`src/rtl/mips_ctrl_pkg.sv`:
```
// -----------------------------------------------------------------------------
// mips_ctrl_pkg
// Shared definitions for the pipeline control unit:
//   - PC-select encodings driven to the PC mux
//   - register-file constants (REG_RA is the jal link register)
//   - packed control bundles held in the ID/EX, EX/MEM and MEM/WB registers
// -----------------------------------------------------------------------------
package mips_ctrl_pkg;

    localparam int REG_W   = 5;
    localparam int ALUOP_W = 2;

    localparam logic [1:0] PC_SEL_SEQ = 2'd0;  // PC + 4
    localparam logic [1:0] PC_SEL_BR  = 2'd1;  // branch target
    localparam logic [1:0] PC_SEL_J   = 2'd2;  // jump target
    localparam logic [1:0] PC_SEL_JR  = 2'd3;  // register (jr)

    localparam logic [REG_W-1:0] REG_RA = 5'd31;

    typedef struct packed {
        logic               reg_dst;
        logic               alusrc;
        logic               branch;
        logic               mem_read;
        logic               mem_write;
        logic               memto_reg;
        logic               reg_write;
        logic [ALUOP_W-1:0] aluop;
        logic [REG_W-1:0]   dst;
    } idex_ctrl_t;

    typedef struct packed {
        logic             mem_read;
        logic             mem_write;
        logic             memto_reg;
        logic             reg_write;
        logic [REG_W-1:0] dst;
    } exmem_ctrl_t;

    typedef struct packed {
        logic             memto_reg;
        logic             reg_write;
        logic [REG_W-1:0] dst;
    } memwb_ctrl_t;

    // jal links into $ra; otherwise R-type writes rd and I-type writes rt.
    function automatic logic [REG_W-1:0] resolve_dst(
        input logic             jal,
        input logic             reg_dst,
        input logic [REG_W-1:0] rt,
        input logic [REG_W-1:0] rd
    );
        if (jal)          return REG_RA;
        else if (reg_dst) return rd;
        else              return rt;
    endfunction

endpackage

```
`src/rtl/ctrl_hazard_detect.sv`:
```
// -----------------------------------------------------------------------------
// ctrl_hazard_detect
// Combinational load-use detector. A load in EX whose destination feeds the
// instruction in ID must hold that instruction for one cycle.
// Ports:
//   ex_mem_read_i  - instruction in EX is a load
//   ex_dst_i       - destination register of the instruction in EX
//   id_rs_i/rt_i   - source fields of the instruction in ID
//   id_alusrc_i, id_mem_write_i, id_branch_i - decide whether ID reads rt
//   load_use_o     - stall request
// -----------------------------------------------------------------------------
import mips_ctrl_pkg::*;

module ctrl_hazard_detect (
    input  logic             ex_mem_read_i,
    input  logic [REG_W-1:0] ex_dst_i,
    input  logic [REG_W-1:0] id_rs_i,
    input  logic [REG_W-1:0] id_rt_i,
    input  logic             id_alusrc_i,
    input  logic             id_mem_write_i,
    input  logic             id_branch_i,
    output logic             load_use_o
);

    logic rt_use;

    // rt is a real source for register-operand ALU ops, stores (data) and
    // branches (compare); immediate ALU ops and loads only use rs.
    assign rt_use = ~id_alusrc_i | id_mem_write_i | id_branch_i;

    // $zero never carries a dependency.
    assign load_use_o = ex_mem_read_i
                      & (ex_dst_i != '0)
                      & ((ex_dst_i == id_rs_i) | ((ex_dst_i == id_rt_i) & rt_use));

endmodule

```
`src/rtl/pipe_ctrl_unit.sv`:
```
// -----------------------------------------------------------------------------
// pipe_ctrl_unit
// Carries the decoder's control bundle from ID through ID/EX, EX/MEM, MEM/WB,
// resolves control flow into a PC select, and generates stall/flush.
// Ports:
//   clk, rst            - clock, synchronous active-high reset
//   id_*                - decoder bundle and register fields for ID
//   ex_zero             - ALU zero flag for the instruction in EX
//   ex_*, mem_*, wb_*   - registered stage control
//   pc_write, ifid_write, ifid_flush, pc_sel - combinational front-end control
//   stall_cnt, flush_cnt - saturating debug event counters
// -----------------------------------------------------------------------------
import mips_ctrl_pkg::*;

module pipe_ctrl_unit #(
    parameter int CNT_W = 16
) (
    input  logic              clk,
    input  logic              rst,
    input  logic              id_RegDst,
    input  logic              id_Branch,
    input  logic              id_MemRead,
    input  logic              id_MemtoReg,
    input  logic              id_MemWrite,
    input  logic              id_ALUsrc,
    input  logic              id_RegWrite,
    input  logic              id_jump,
    input  logic              id_jal,
    input  logic              id_jr,
    input  logic [1:0]        id_ALUop,
    input  logic [4:0]        id_rs,
    input  logic [4:0]        id_rt,
    input  logic [4:0]        id_rd,
    input  logic              ex_zero,
    output logic              ex_RegDst,
    output logic              ex_ALUsrc,
    output logic              ex_Branch,
    output logic              ex_MemRead,
    output logic              ex_MemWrite,
    output logic              ex_MemtoReg,
    output logic              ex_RegWrite,
    output logic [1:0]        ex_ALUop,
    output logic [4:0]        ex_dst,
    output logic              mem_MemRead,
    output logic              mem_MemWrite,
    output logic              mem_MemtoReg,
    output logic              mem_RegWrite,
    output logic [4:0]        mem_dst,
    output logic              wb_MemtoReg,
    output logic              wb_RegWrite,
    output logic [4:0]        wb_dst,
    output logic              pc_write,
    output logic              ifid_write,
    output logic              ifid_flush,
    output logic [1:0]        pc_sel,
    output logic [CNT_W-1:0]  stall_cnt,
    output logic [CNT_W-1:0]  flush_cnt
);

    idex_ctrl_t       ex_q,  ex_d;
    exmem_ctrl_t      mem_q, mem_d;
    memwb_ctrl_t      wb_q,  wb_d;
    logic [CNT_W-1:0] stall_cnt_q, stall_cnt_d;
    logic [CNT_W-1:0] flush_cnt_q, flush_cnt_d;

    logic load_use;
    logic br_taken;
    logic bubble;
    logic stall_event;

    ctrl_hazard_detect u_hazard (
        .ex_mem_read_i  (ex_q.mem_read),
        .ex_dst_i       (ex_q.dst),
        .id_rs_i        (id_rs),
        .id_rt_i        (id_rt),
        .id_alusrc_i    (id_ALUsrc),
        .id_mem_write_i (id_MemWrite),
        .id_branch_i    (id_Branch),
        .load_use_o     (load_use)
    );

    assign br_taken = ex_q.branch & ex_zero;

    // Front-end control, highest priority first.
    always_comb begin
        // NOTE: every output gets a default before the priority chain so no
        // path leaves a signal unassigned and infers a latch.
        pc_sel     = PC_SEL_SEQ;
        pc_write   = 1'b1;
        ifid_write = 1'b1;
        ifid_flush = 1'b0;
        bubble     = 1'b0;
        if (br_taken) begin
            // Kills IF and ID: ID is replaced by the bubble.
            pc_sel     = PC_SEL_BR;
            ifid_flush = 1'b1;
            bubble     = 1'b1;
        end else if (load_use) begin
            pc_write   = 1'b0;
            ifid_write = 1'b0;
            bubble     = 1'b1;
        end else if (id_jr) begin
            pc_sel     = PC_SEL_JR;
            ifid_flush = 1'b1;
        end else if (id_jump) begin
            pc_sel     = PC_SEL_J;
            ifid_flush = 1'b1;
        end
    end

    // A squashed branch means the load it overlapped never stalls.
    assign stall_event = load_use & ~br_taken;

    always_comb begin
        ex_d = '0;
        if (!bubble) begin
            ex_d.reg_dst   = id_RegDst;
            ex_d.alusrc    = id_ALUsrc;
            ex_d.branch    = id_Branch;
            ex_d.mem_read  = id_MemRead;
            ex_d.mem_write = id_MemWrite;
            ex_d.memto_reg = id_MemtoReg;
            ex_d.reg_write = id_RegWrite | id_jal;  // jal always links
            ex_d.aluop     = id_ALUop;
            ex_d.dst       = resolve_dst(id_jal, id_RegDst, id_rt, id_rd);
        end

        mem_d.mem_read  = ex_q.mem_read;
        mem_d.mem_write = ex_q.mem_write;
        mem_d.memto_reg = ex_q.memto_reg;
        mem_d.reg_write = ex_q.reg_write;
        mem_d.dst       = ex_q.dst;

        wb_d.memto_reg  = mem_q.memto_reg;
        wb_d.reg_write  = mem_q.reg_write;
        wb_d.dst        = mem_q.dst;

        stall_cnt_d = stall_cnt_q;
        if (stall_event && (stall_cnt_q != '1))
            stall_cnt_d = stall_cnt_q + CNT_W'(1);

        flush_cnt_d = flush_cnt_q;
        if (ifid_flush && (flush_cnt_q != '1))
            flush_cnt_d = flush_cnt_q + CNT_W'(1);
    end

    // NOTE: state uses non-blocking assignments so every register samples the
    // pre-edge value of the others, independent of statement order.
    always_ff @(posedge clk) begin
        if (rst) begin
            ex_q        <= '0;
            mem_q       <= '0;
            wb_q        <= '0;
            stall_cnt_q <= '0;
            flush_cnt_q <= '0;
        end else begin
            ex_q        <= ex_d;
            mem_q       <= mem_d;
            wb_q        <= wb_d;
            stall_cnt_q <= stall_cnt_d;
            flush_cnt_q <= flush_cnt_d;
        end
    end

    assign ex_RegDst    = ex_q.reg_dst;
    assign ex_ALUsrc    = ex_q.alusrc;
    assign ex_Branch    = ex_q.branch;
    assign ex_MemRead   = ex_q.mem_read;
    assign ex_MemWrite  = ex_q.mem_write;
    assign ex_MemtoReg  = ex_q.memto_reg;
    assign ex_RegWrite  = ex_q.reg_write;
    assign ex_ALUop     = ex_q.aluop;
    assign ex_dst       = ex_q.dst;
    assign mem_MemRead  = mem_q.mem_read;
    assign mem_MemWrite = mem_q.mem_write;
    assign mem_MemtoReg = mem_q.memto_reg;
    assign mem_RegWrite = mem_q.reg_write;
    assign mem_dst      = mem_q.dst;
    assign wb_MemtoReg  = wb_q.memto_reg;
    assign wb_RegWrite  = wb_q.reg_write;
    assign wb_dst       = wb_q.dst;
    assign stall_cnt    = stall_cnt_q;
    assign flush_cnt    = flush_cnt_q;

endmodule

```
`config.mk`:
```
export PLATFORM = asap7
export DESIGN_NAME = pipe_ctrl_unit
export DESIGN_NICKNAME = d
export VERILOG_FILES = /design/src/rtl/mips_ctrl_pkg.sv /design/src/rtl/ctrl_hazard_detect.sv /design/src/rtl/pipe_ctrl_unit.sv
export SDC_FILE = /design/constraint.sdc
export NUM_CORES = 1
export LEC_CHECK = 0
export ABC_AREA = 0
export BUFFER_PORTS_ARGS = -buffer_cell BUFx2_ASAP7_75t_R
export CAP_MARGIN = 25
export CORE_ASPECT_RATIO = 0.75
export CORE_MARGIN = 1
export CORE_UTILIZATION = 54
export CORNER = TC
export CTS_BUF_LIST = BUFx4_ASAP7_75t_R BUFx8_ASAP7_75t_R
export DETAILED_ROUTE_END_ITERATION = 8
export GPL_TIMING_DRIVEN = 1
export PLACE_DENSITY = 0.83
export SYNTH_ARGS = -nofsm -noshare
export SYNTH_HDL_FRONTEND = slang
export SYNTH_SLANG_ARGS = --single-unit
```
`constraint.sdc`:
```
# times in ps, capacitances in fF
create_clock -name clk -period 358 [get_ports clk]
set_input_delay 17.9 -clock clk [delete_from_list [all_inputs] [get_ports clk]]
set_output_delay 17.9 -clock clk [all_outputs]
set_load 3 [all_outputs]
```
==> impl_results.html, run 1 <==
<table>
<tr><th>Metric</th><th>Value</th></tr>
<tr><th colspan="2">Clocking</th></tr>
<tr><td>Reg clk slew, reported paths</td><td>20 ps</td></tr>
<tr><td>CTS tree</td><td>done</td></tr>
<tr><td>Maximum buffer depth of the clock tree</td><td>2</td></tr>
<tr><td>Total number of H-tree levels</td><td>3</td></tr>
<tr><td>Clock Latency Late Sink</td><td>60 ps</td></tr>
<tr><td>CTS sink cnt</td><td>between 60 and 70</td></tr>
<tr><td>CTS buffer count</td><td>9</td></tr>
<tr><td>Clock root buffer</td><td>BUFx4_ASAP7_75t_R</td></tr>
<tr><th colspan="2">Routing</th></tr>
<tr><td>DRC</td><td>0</td></tr>
<tr><td>Average wire length per cell after detail routing</td><td>1.61 um</td></tr>
<tr><td>Number of routed nets with antenna violations</td><td>0</td></tr>
<tr><td>Routed M4 length</td><td>79 um</td></tr>
<tr><td>Vias per std cell</td><td>6.01</td></tr>
<tr><td>Routed M2 length</td><td>291 um</td></tr>
<tr><td>Total length of routed wires</td><td>812 um</td></tr>
<tr><td>Detailed Route Iter0 Violations</td><td>47</td></tr>
<tr><td>Top layer used by detailed routing</td><td>M5</td></tr>
<tr><td>First drt pass iteration count</td><td>4</td></tr>
<tr><td>Vias</td><td>3036</td></tr>
<tr><td>Amount of wire on M3 after detailed routing</td><td>386 um</td></tr>
<tr><th colspan="2">Timing</th></tr>
<tr><td>Number of endpoints failing setup at the final stage</td><td>0</td></tr>
<tr><td>Setup TNS</td><td>0 ps</td></tr>
<tr><td>Clock skew after layout</td><td>4.14 ps</td></tr>
<tr><td>RSZ-0062 raised after global routing</td><td>false</td></tr>
<tr><td>Number of pins with negative max-slew slack in the final report</td><td>0</td></tr>
<tr><td>Maximum clock frequency</td><td>slightly below 3 GHz</td></tr>
<tr><td>Final critical-path share of the clock period</td><td>95.7%</td></tr>
<tr><td>Final Hold Viols</td><td>0</td></tr>
<tr><td>Rel. slew slack</td><td>67.8%</td></tr>
<tr><td>Final Critical Period</td><td>342 ps</td></tr>
<tr><td>Final worst-path setup slack</td><td>15.5 ps</td></tr>
<tr><td>Transition at the pin with the smallest max-transition slack</td><td>103 ps</td></tr>
<tr><th colspan="2">Critical path</th></tr>
<tr><td>Required time at the endpoint of the critical path</td><td>340 ps</td></tr>
<tr><td>CP Max Fanout</td><td>4</td></tr>
<tr><td>Endpoint type of the worst setup path</td><td>output pin</td></tr>
<tr><td>Kind of critical path</td><td>flop to output pin</td></tr>
<tr><td>Arrival time worst endpoint</td><td>325 ps</td></tr>
<tr><td>Category of the worst setup path launch point</td><td>flop</td></tr>
<tr><th colspan="2">Global routing</th></tr>
<tr><td>Grt ovf</td><td>0</td></tr>
<tr><td>Vias in the first global route</td><td>slightly below 3000</td></tr>
<tr><td>Total routing resource utilization after global routing</td><td>9.02%</td></tr>
<tr><td>Global-route wire length before repair</td><td>1320 um</td></tr>
<tr><td>Maximum number of pins on one net before global-route repair</td><td>24</td></tr>
<tr><th colspan="2">Logic synthesis</th></tr>
<tr><td>Area leader, netlist</td><td>DFFHQNx1_ASAP7_75t_R</td></tr>
<tr><td>Total nets after synthesis</td><td>346</td></tr>
<tr><td>Area of the mapped netlist</td><td>40.8 um2</td></tr>
<tr><td>Async set-or-reset flop fraction in the synthesized netlist</td><td>0%</td></tr>
<tr><td>Top area cells in the synthesized netlist</td><td>DFFHQNx1_ASAP7_75t_R, INVx1_ASAP7_75t_R, AND2x2_ASAP7_75t_R, NOR2x1_ASAP7_75t_R, AO21x1_ASAP7_75t_R</td></tr>
<tr><td>Synthesis warning total</td><td>1</td></tr>
<tr><td>Cells after synthesis</td><td>316</td></tr>
<tr><td>Proportion of netlist area held by the largest area contributor</td><td>44.3%</td></tr>
<tr><td>Number of storage elements in the synthesis netlist</td><td>62</td></tr>
<tr><td>Main flop type after synthesis</td><td>DFFHQNx1_ASAP7_75t_R</td></tr>
<tr><td>Distinct cells, synth</td><td>34</td></tr>
<tr><td>Sequential area share after synthesis</td><td>44.3%</td></tr>
<tr><td>Synthesized area per cell</td><td>0.129 um2</td></tr>
<tr><th colspan="2">Die</th></tr>
<tr><td>Horizontal extent of the die</td><td>12.0 um</td></tr>
<tr><td>Total Die Area</td><td>between 100 and 150 um2</td></tr>
<tr><td>Num rows</td><td>27</td></tr>
<tr><td>Initial core utilization</td><td>56.0%</td></tr>
<tr><td>Vertical extent of the die</td><td>9.53 um</td></tr>
<tr><td>Ports</td><td>97</td></tr>
<tr><td>Core area</td><td>72.8 um2</td></tr>
<tr><th colspan="2">Pwr</th></tr>
<tr><td>Leakage power summed over all cells</td><td>0.0501 uW</td></tr>
<tr><td>Final Power</td><td>roughly 420 uW</td></tr>
<tr><td>Peak supply drop</td><td>3.54 mV</td></tr>
<tr><td>Total power density per cell area</td><td>approximately 8000 mW/mm2</td></tr>
<tr><th colspan="2">Final layout</th></tr>
<tr><td>Share of layout cells above drive strength 1</td><td>47.7%</td></tr>
<tr><td>Post-layout util</td><td>72.5%</td></tr>
<tr><td>Final nets</td><td>478</td></tr>
<tr><td>Sequential cell area</td><td>18.1 um2</td></tr>
<tr><td>Multi-input gate area in the final layout</td><td>about 19 um2</td></tr>
<tr><td>Summed area of non-filler cells in the final layout</td><td>around 53 um2</td></tr>
<tr><td>Area Overhead vs Synth</td><td>29.4%</td></tr>
<tr><td>Fill count</td><td>404</td></tr>
<tr><td>Antenna cell count</td><td>0</td></tr>
<tr><th colspan="2">Place</th></tr>
<tr><td>Dpl ws</td><td>9.54 ps</td></tr>
<tr><td>Post-place instance area</td><td>slightly below 50 um2</td></tr>
<tr><td>RD Place Congestion</td><td>0.539</td></tr>
<tr><td>HPWL after detailed placement</td><td>621 um</td></tr>
<tr><td>Port Buffers</td><td>96</td></tr>
<tr><th colspan="2">Worst hold path</th></tr>
<tr><td>Path category of the worst min-delay check</td><td>input pin to flop</td></tr>
<tr><th colspan="2">Run status</th></tr>
<tr><td>Status</td><td>finished clean</td></tr>
<tr><th colspan="2">Run</th></tr>
<tr><td>Total of max-cap violations</td><td>0</td></tr>
</table>
[cell usage in the layout, fill, tap and decap left out, drive strengths merged]
master  count
AND3       15
NAND3       1
NAND2       9
AND2       24
OA211       6
OA21        8
BUF       145
AO21       19
OR2         7
OA31        1
AOI21       5
AO22        1
XOR2       10
DFFHQN     62
XNOR2      10
OR3         8
AND5        3
OR4         5
AND4        5
AO32        1
INV        70
OAI21       6
NOR2       21
OR5         3
NOR3        4
AOI211      2
[power by group]
| part | internal (uW) | switching (uW) |
|---|---|---|
| Clock | 74.5 | 67.4 |
| Sequential | 212 | 4.93 |
| Combinational | 33.1 | 30.4 |
| Total | 319 | 103 |
[critical path, cell delays in order, from the launching register on]
cell and delay (ps):
DFFHQNx1_ASAP7_75t_R 66, XOR2x2_ASAP7_75t_R 40, AND5x1_ASAP7_75t_R 40, AO21x1_ASAP7_75t_R 25, AO21x2_ASAP7_75t_R 29, BUFx3_ASAP7_75t_R 23, NAND2x1_ASAP7_75t_R 12, BUFx2_ASAP7_75t_R 27
[path summary, 6_finish.rpt]
kind / start / cells past startpoint / slack [ps] / endpoint
min reg2reg: mem_dst[1] / 1 / 50 / wb_dst[1]
max: ex_dst[1] / 7 / 16 / ifid_flush
min: id_RegDst / 3 / 3 / ex_RegDst
max reg2reg: ex_dst[1] / 7 / 21 / stall_cnt[12]
[layer usage]
| metal | up-vias | global-route usage [%] |
|---|---|---|
| M1 | 1257 | - |
| M2 | 1532 | 17.8 |
| M3 | 176 | 17.6 |
| M4 | 71 | 4.73 |
| M5 | 0 | 4.08 |
| M6 | 0 | 0 |
| M7 | - | 0 |
[flip-flops by register name (all words and copies together), names as in the netlist, 2 cells and up]
register	cells
ex_ALUop	2
ex_dst	5
flush_cnt	16
mem_dst	5
stall_cnt	16
wb_dst	5
[layout make-up]
type                    instances  area share (%)
clock buffers                  13            2.79
clock inverters                 1           0.138
inverters                      69            5.74
multi-input cells             174            35.4
flip-flops and latches         62            34.2
well taps                      54            2.98
repair buffers                132            18.7
[cells in the mapped netlist (2+ instances only)]
| cell type | n |
|---|---|
| AND3x1_ASAP7_75t_R | 15 |
| NOR2x1_ASAP7_75t_R | 21 |
| XOR2x2_ASAP7_75t_R | 10 |
| BUFx3_ASAP7_75t_R | 2 |
| OA21x2_ASAP7_75t_R | 8 |
| OR2x2_ASAP7_75t_R | 6 |
| INVx1_ASAP7_75t_R | 68 |
| NAND2x1_ASAP7_75t_R | 8 |
| XNOR2x2_ASAP7_75t_R | 8 |
| OA211x2_ASAP7_75t_R | 6 |
| BUFx2_ASAP7_75t_R | 8 |
| XNOR2x1_ASAP7_75t_R | 2 |
| OR4x1_ASAP7_75t_R | 5 |
| OR5x1_ASAP7_75t_R | 3 |
| AO21x1_ASAP7_75t_R | 19 |
| NOR3x1_ASAP7_75t_R | 4 |
| OR3x1_ASAP7_75t_R | 8 |
| AND5x1_ASAP7_75t_R | 3 |
| OAI21x1_ASAP7_75t_R | 6 |
| AND2x2_ASAP7_75t_R | 23 |
| AND4x1_ASAP7_75t_R | 4 |
| AOI21x1_ASAP7_75t_R | 5 |
| AOI211x1_ASAP7_75t_R | 2 |
| DFFHQNx1_ASAP7_75t_R | 62 |
[repair_timing]
item,in CTS,in global routing
hold buffers,19,3
hold endpoints to repair,14,3
resized for setup,0,1
setup buffers,0,3
endpoints found under the setup margin,0,2
[logic make-up (layout without fill, tap and decap cells)]
logic type / after synthesis / after routing / share of synthesized area (%)
simple gates: 105 / 105 / 24.9
buf+inv: 80 / 215 / 9.93
flops: 62 / 62 / 44.3
compound gates: 49 / 49 / 12.9
xor+xnor: 20 / 20 / 7.93
[metrics by stage]
| step | cells | hold slack, ps |
|---|---|---|
| global placement | 466 | 41.9 |
| CTS | 499 | 0.0517 |
| finish | 505 | 2.56 |
| detailed placement | 466 | 42.1 |
| floorplan | 316 | 24.9 |
| global route | 505 | 0.372 |
Power figures use the tool's default switching activity.
==> run 2: changes to the inputs <==
ABC_AREA = 1   (was 0)
CORE_UTILIZATION = 55   (was 54)
PLACE_DENSITY = 0.82   (was 0.83)
==> run 2 against run 1 <==
Effect of this change:
- global-route usage shrank 0.38 points
- setup slack gained 10 ps
- first-iteration DRC count grew 11%
- die area grew 18%
- critical path type unchanged
- sequential power is essentially flat
- critical path depth is the same
- core utilization shrank 3.1 points
- non-clock buffer count shrank 5
- fmax grew 3.0%
- worst hold slack gained 1.4 ps
- via count grew 18%
- clock skew shrank 0.20 ps
==> impl_results.html, run 2 <==
<table>
<tr><th>Metric</th><th>Value</th></tr>
<tr><th colspan="2">Routing</th></tr>
<tr><td>Average wire length per cell after detail routing</td><td>1.58 um</td></tr>
<tr><td>Vias per std cell</td><td>6.05</td></tr>
<tr><td>Total length of routed wires</td><td>between 900 and 1000 um</td></tr>
<tr><td>Routed M2 length</td><td>339 um</td></tr>
<tr><td>Vias</td><td>3584</td></tr>
<tr><td>Detailed Route Iter0 Violations</td><td>52</td></tr>
<tr><td>Amount of wire on M3 after detailed routing</td><td>444 um</td></tr>
<tr><td>Number of routed nets with antenna violations</td><td>0</td></tr>
<tr><td>DRC</td><td>0</td></tr>
<tr><td>Routed M4 length</td><td>113 um</td></tr>
<tr><td>First drt pass iteration count</td><td>4</td></tr>
<tr><th colspan="2">Clocking</th></tr>
<tr><td>Post-CTS setup buffer count</td><td>0</td></tr>
<tr><td>Maximum buffer depth of the clock tree</td><td>2</td></tr>
<tr><td>CTS tree</td><td>done</td></tr>
<tr><td>Clock root buffer</td><td>BUFx4_ASAP7_75t_R</td></tr>
<tr><td>CTS buffer count</td><td>9</td></tr>
<tr><td>Reg clk slew, reported paths</td><td>22 ps</td></tr>
<tr><td>CTS sink cnt</td><td>62</td></tr>
<tr><td>Total number of H-tree levels</td><td>3</td></tr>
<tr><td>CTS resizes</td><td>0</td></tr>
<tr><td>Clock Latency Late Sink</td><td>62 ps</td></tr>
<tr><td>Quantity of hold-fixing buffers added after cts</td><td>24</td></tr>
<tr><th colspan="2">Worst hold path</th></tr>
<tr><td>Capture endpoint of the worst hold path</td><td>ex_RegWrite</td></tr>
<tr><td>Startpoint of the lowest-slack hold path</td><td>id_jal</td></tr>
<tr><td>Path category of the worst min-delay check</td><td>input pin to flop</td></tr>
<tr><td>Worst Hold Depth</td><td>3</td></tr>
<tr><th colspan="2">Logic synthesis</th></tr>
<tr><td>Basic-gate share of the synthesized area counting and, or, nand and nor cells</td><td>29.7%</td></tr>
<tr><td>XOR/XNOR Fraction of Synth Area</td><td>9.45%</td></tr>
<tr><td>Distinct cells, synth</td><td>26</td></tr>
<tr><td>Complex-gate fraction of the synthesized area</td><td>15.4%</td></tr>
<tr><td>Top area cells in the synthesized netlist</td><td>DFFHQNx1_ASAP7_75t_R, NOR2x1_ASAP7_75t_R, XOR2x2_ASAP7_75t_R, INVx1_ASAP7_75t_R, NAND3x1_ASAP7_75t_R</td></tr>
<tr><td>Main combinational cell family by area after synthesis</td><td>simple AND/OR/NAND/NOR gates</td></tr>
<tr><td>Number of storage elements in the synthesis netlist</td><td>62</td></tr>
<tr><td>Area share of fa/ha/maj cells after synthesis</td><td>0%</td></tr>
<tr><td>Synth cell count leaders</td><td>INVx1_ASAP7_75t_R, DFFHQNx1_ASAP7_75t_R, NOR2x1_ASAP7_75t_R</td></tr>
<tr><td>Area of the mapped netlist</td><td>51.1 um2</td></tr>
<tr><td>Total nets after synthesis</td><td>435</td></tr>
<tr><td>Area leader, netlist</td><td>DFFHQNx1_ASAP7_75t_R</td></tr>
<tr><td>Most frequently used cell type in the post-synthesis netlist</td><td>INVx1_ASAP7_75t_R</td></tr>
<tr><td>Cells after synthesis</td><td>a little over 400</td></tr>
<tr><td>Async set-or-reset flop fraction in the synthesized netlist</td><td>0%</td></tr>
<tr><td>Synthesized area per cell</td><td>0.126 um2</td></tr>
<tr><td>Proportion of netlist area held by the largest area contributor</td><td>35.4%</td></tr>
<tr><td>Synthesis warning total</td><td>1</td></tr>
<tr><td>Main flop type after synthesis</td><td>DFFHQNx1_ASAP7_75t_R</td></tr>
<tr><td>Sequential area share after synthesis</td><td>between 30% and 40%</td></tr>
<tr><th colspan="2">Die</th></tr>
<tr><td>Horizontal extent of the die</td><td>approximately 13 um</td></tr>
<tr><td>Total Die Area</td><td>136 um2</td></tr>
<tr><td>Initial core utilization</td><td>between 50% and 60%</td></tr>
<tr><td>Vertical extent of the die</td><td>10.3 um</td></tr>
<tr><td>Num rows</td><td>30</td></tr>
<tr><td>Ports</td><td>97</td></tr>
<tr><td>Core area</td><td>about 90 um2</td></tr>
<tr><th colspan="2">Global routing</th></tr>
<tr><td>Global-route wire length before repair</td><td>1530 um</td></tr>
<tr><td>Total routing resource utilization after global routing</td><td>under 10%</td></tr>
<tr><td>Vias in the first global route</td><td>3547</td></tr>
<tr><td>Grt ovf</td><td>0</td></tr>
<tr><td>Maximum number of pins on one net before global-route repair</td><td>37</td></tr>
<tr><th colspan="2">Place</th></tr>
<tr><td>Port Buffers</td><td>between 90 and 100</td></tr>
<tr><td>HPWL after detailed placement</td><td>718 um</td></tr>
<tr><td>RD Place Congestion</td><td>0.544</td></tr>
<tr><td>Placed cell count</td><td>553</td></tr>
<tr><th colspan="2">Final layout</th></tr>
<tr><td>Sequential cell area</td><td>18.1 um2</td></tr>
<tr><td>Non-filler cells in the finished layout</td><td>592</td></tr>
<tr><td>Antenna cell count</td><td>0</td></tr>
<tr><td>Commonest non-fill, non-tap cell in the layout</td><td>BUFx2_ASAP7_75t_R</td></tr>
<tr><td>Most frequent cells in the layout</td><td>BUFx2_ASAP7_75t_R, INVx1_ASAP7_75t_R, DFFHQNx1_ASAP7_75t_R</td></tr>
<tr><td>Fill count</td><td>459</td></tr>
<tr><td>Final nets</td><td>558</td></tr>
<tr><td>Area Overhead vs Synth</td><td>21.7%</td></tr>
<tr><td>Multi-input gate area in the final layout</td><td>27.9 um2</td></tr>
<tr><td>Share of layout cells above drive strength 1</td><td>39.7%</td></tr>
<tr><th colspan="2">Timing</th></tr>
<tr><td>Number of endpoints failing setup at the final stage</td><td>0</td></tr>
<tr><td>Final Critical Period</td><td>roughly 330 ps</td></tr>
<tr><td>Final Hold Viols</td><td>0</td></tr>
<tr><td>Final critical-path share of the clock period</td><td>92.9%</td></tr>
<tr><td>Setup TNS</td><td>0 ps</td></tr>
<tr><td>Transition at the pin with the smallest max-transition slack</td><td>between 150 and 200 ps</td></tr>
<tr><td>Rel. slew slack</td><td>46.8%</td></tr>
<tr><td>RSZ-0062 raised after global routing</td><td>false</td></tr>
<tr><td>Maximum clock frequency</td><td>3.01 GHz</td></tr>
<tr><td>Number of pins with negative max-slew slack in the final report</td><td>0</td></tr>
<tr><td>Hold Slack</td><td>3.94 ps</td></tr>
<tr><td>Clock skew after layout</td><td>between 3 and 4 ps</td></tr>
<tr><th colspan="2">Critical path</th></tr>
<tr><td>Kind of critical path</td><td>flop to output pin</td></tr>
<tr><td>R2R Setup Slk</td><td>between 20 and 30 ps</td></tr>
<tr><td>Category of the worst setup path launch point</td><td>flop</td></tr>
<tr><td>Reg2reg path depth</td><td>8</td></tr>
<tr><td>CP Max Fanout</td><td>6</td></tr>
<tr><td>Required time at the endpoint of the critical path</td><td>340 ps</td></tr>
<tr><td>Arrival time worst endpoint</td><td>approximately 310 ps</td></tr>
<tr><td>Reg2reg end</td><td>ex_RegWrite</td></tr>
<tr><td>Critical R2R Launch</td><td>ex_dst[0]</td></tr>
<tr><td>Endpoint type of the worst setup path</td><td>output pin</td></tr>
<tr><th colspan="2">Pwr</th></tr>
<tr><td>Peak supply drop</td><td>~3.7 mV</td></tr>
<tr><td>Leakage power summed over all cells</td><td>~0.055 uW</td></tr>
<tr><td>Total power density per cell area</td><td>between 7000 and 8000 mW/mm2</td></tr>
<tr><td>Final Power</td><td>436 uW</td></tr>
<tr><th colspan="2">Run</th></tr>
<tr><td>Total of max-cap violations</td><td>0</td></tr>
<tr><th colspan="2">Run status</th></tr>
<tr><td>Status</td><td>finished clean</td></tr>
</table>
-- run 2: per-stage QoR --
stage	setup slack (ps)	area, um2	util [%]
CTS	23.0	62.2	69.4
floorplan	59.4	51.1	-
finish	25.5	62.2	69.4
detailed placement	38.4	59.0	65.8
global route	11.6	62.2	69.4
global placement	45.5	59.0	65.8
-- run 2: final cells by class --
class / count / area share [%]
multi-input combinational: 248 / 44.8
sequential: 62 / 29.1
timing repair buffer: 127 / 15.1
inverter: 80 / 5.79
tap: 60 / 2.81
clock buffer: 10 / 1.64
clock inverter: 5 / 0.703
-- run 2: where the power goes --
group / switching (uW) / internal, uW / leakage (uW)
clock: 79.8 / 57.0 / 0.00171
sequential: 6.99 / 212 / 0.0138
combinational: 43.0 / 36.8 / 0.0391
-- run 2: worst max path at each step --
stage / start / to / slack (ps) / cells after the start
detailed placement: flush_cnt[0] / flush_cnt[7] / 38 / 8
global route: ex_dst[0] / pc_sel[1] / 12 / 7
floorplan: flush_cnt[0] / flush_cnt[2] / 59 / 9
global placement: flush_cnt[0] / flush_cnt[7] / 46 / 8
finish: ex_dst[0] / pc_sel[1] / 25 / 7
CTS: ex_dst[0] / pc_sel[1] / 23 / 7
-- run 2: critical path: stages, from the launching register on --
cell and delay (ps):
DFFHQNx1_ASAP7_75t_R 82, XNOR2x1_ASAP7_75t_R 35, NOR2x1_ASAP7_75t_R 23, INVx1_ASAP7_75t_R 15, NOR2x1_ASAP7_75t_R 14, OAI21x1_ASAP7_75t_R 26
AND3x1_ASAP7_75t_R 32, BUFx2_ASAP7_75t_R 25
-- run 2: metal layers --
| metal | up-vias | global-route usage, % | part of all wire (%) |
|---|---|---|---|
| M2 | 1848 | 16.6 | 36 |
| M5 | 0 | 2.90 | 4.0 |
| M6 | 0 | 0 | 0 |
| M1 | 1477 | - | - |
| M3 | 199 | 17.1 | 47 |
| M7 | - | 0 | 0 |
| M4 | 60 | 5.64 | 12 |
-- run 2: logic make-up (layout without fill, tap and decap cells) --
group | count (synthesis) | in the layout
AND/OR/NAND/NOR | 143 | 143
buffers and inverters | 95 | 222
AO/OA/AOI/OAI | 75 | 75
flip-flops | 62 | 62
XOR/XNOR | 30 | 30
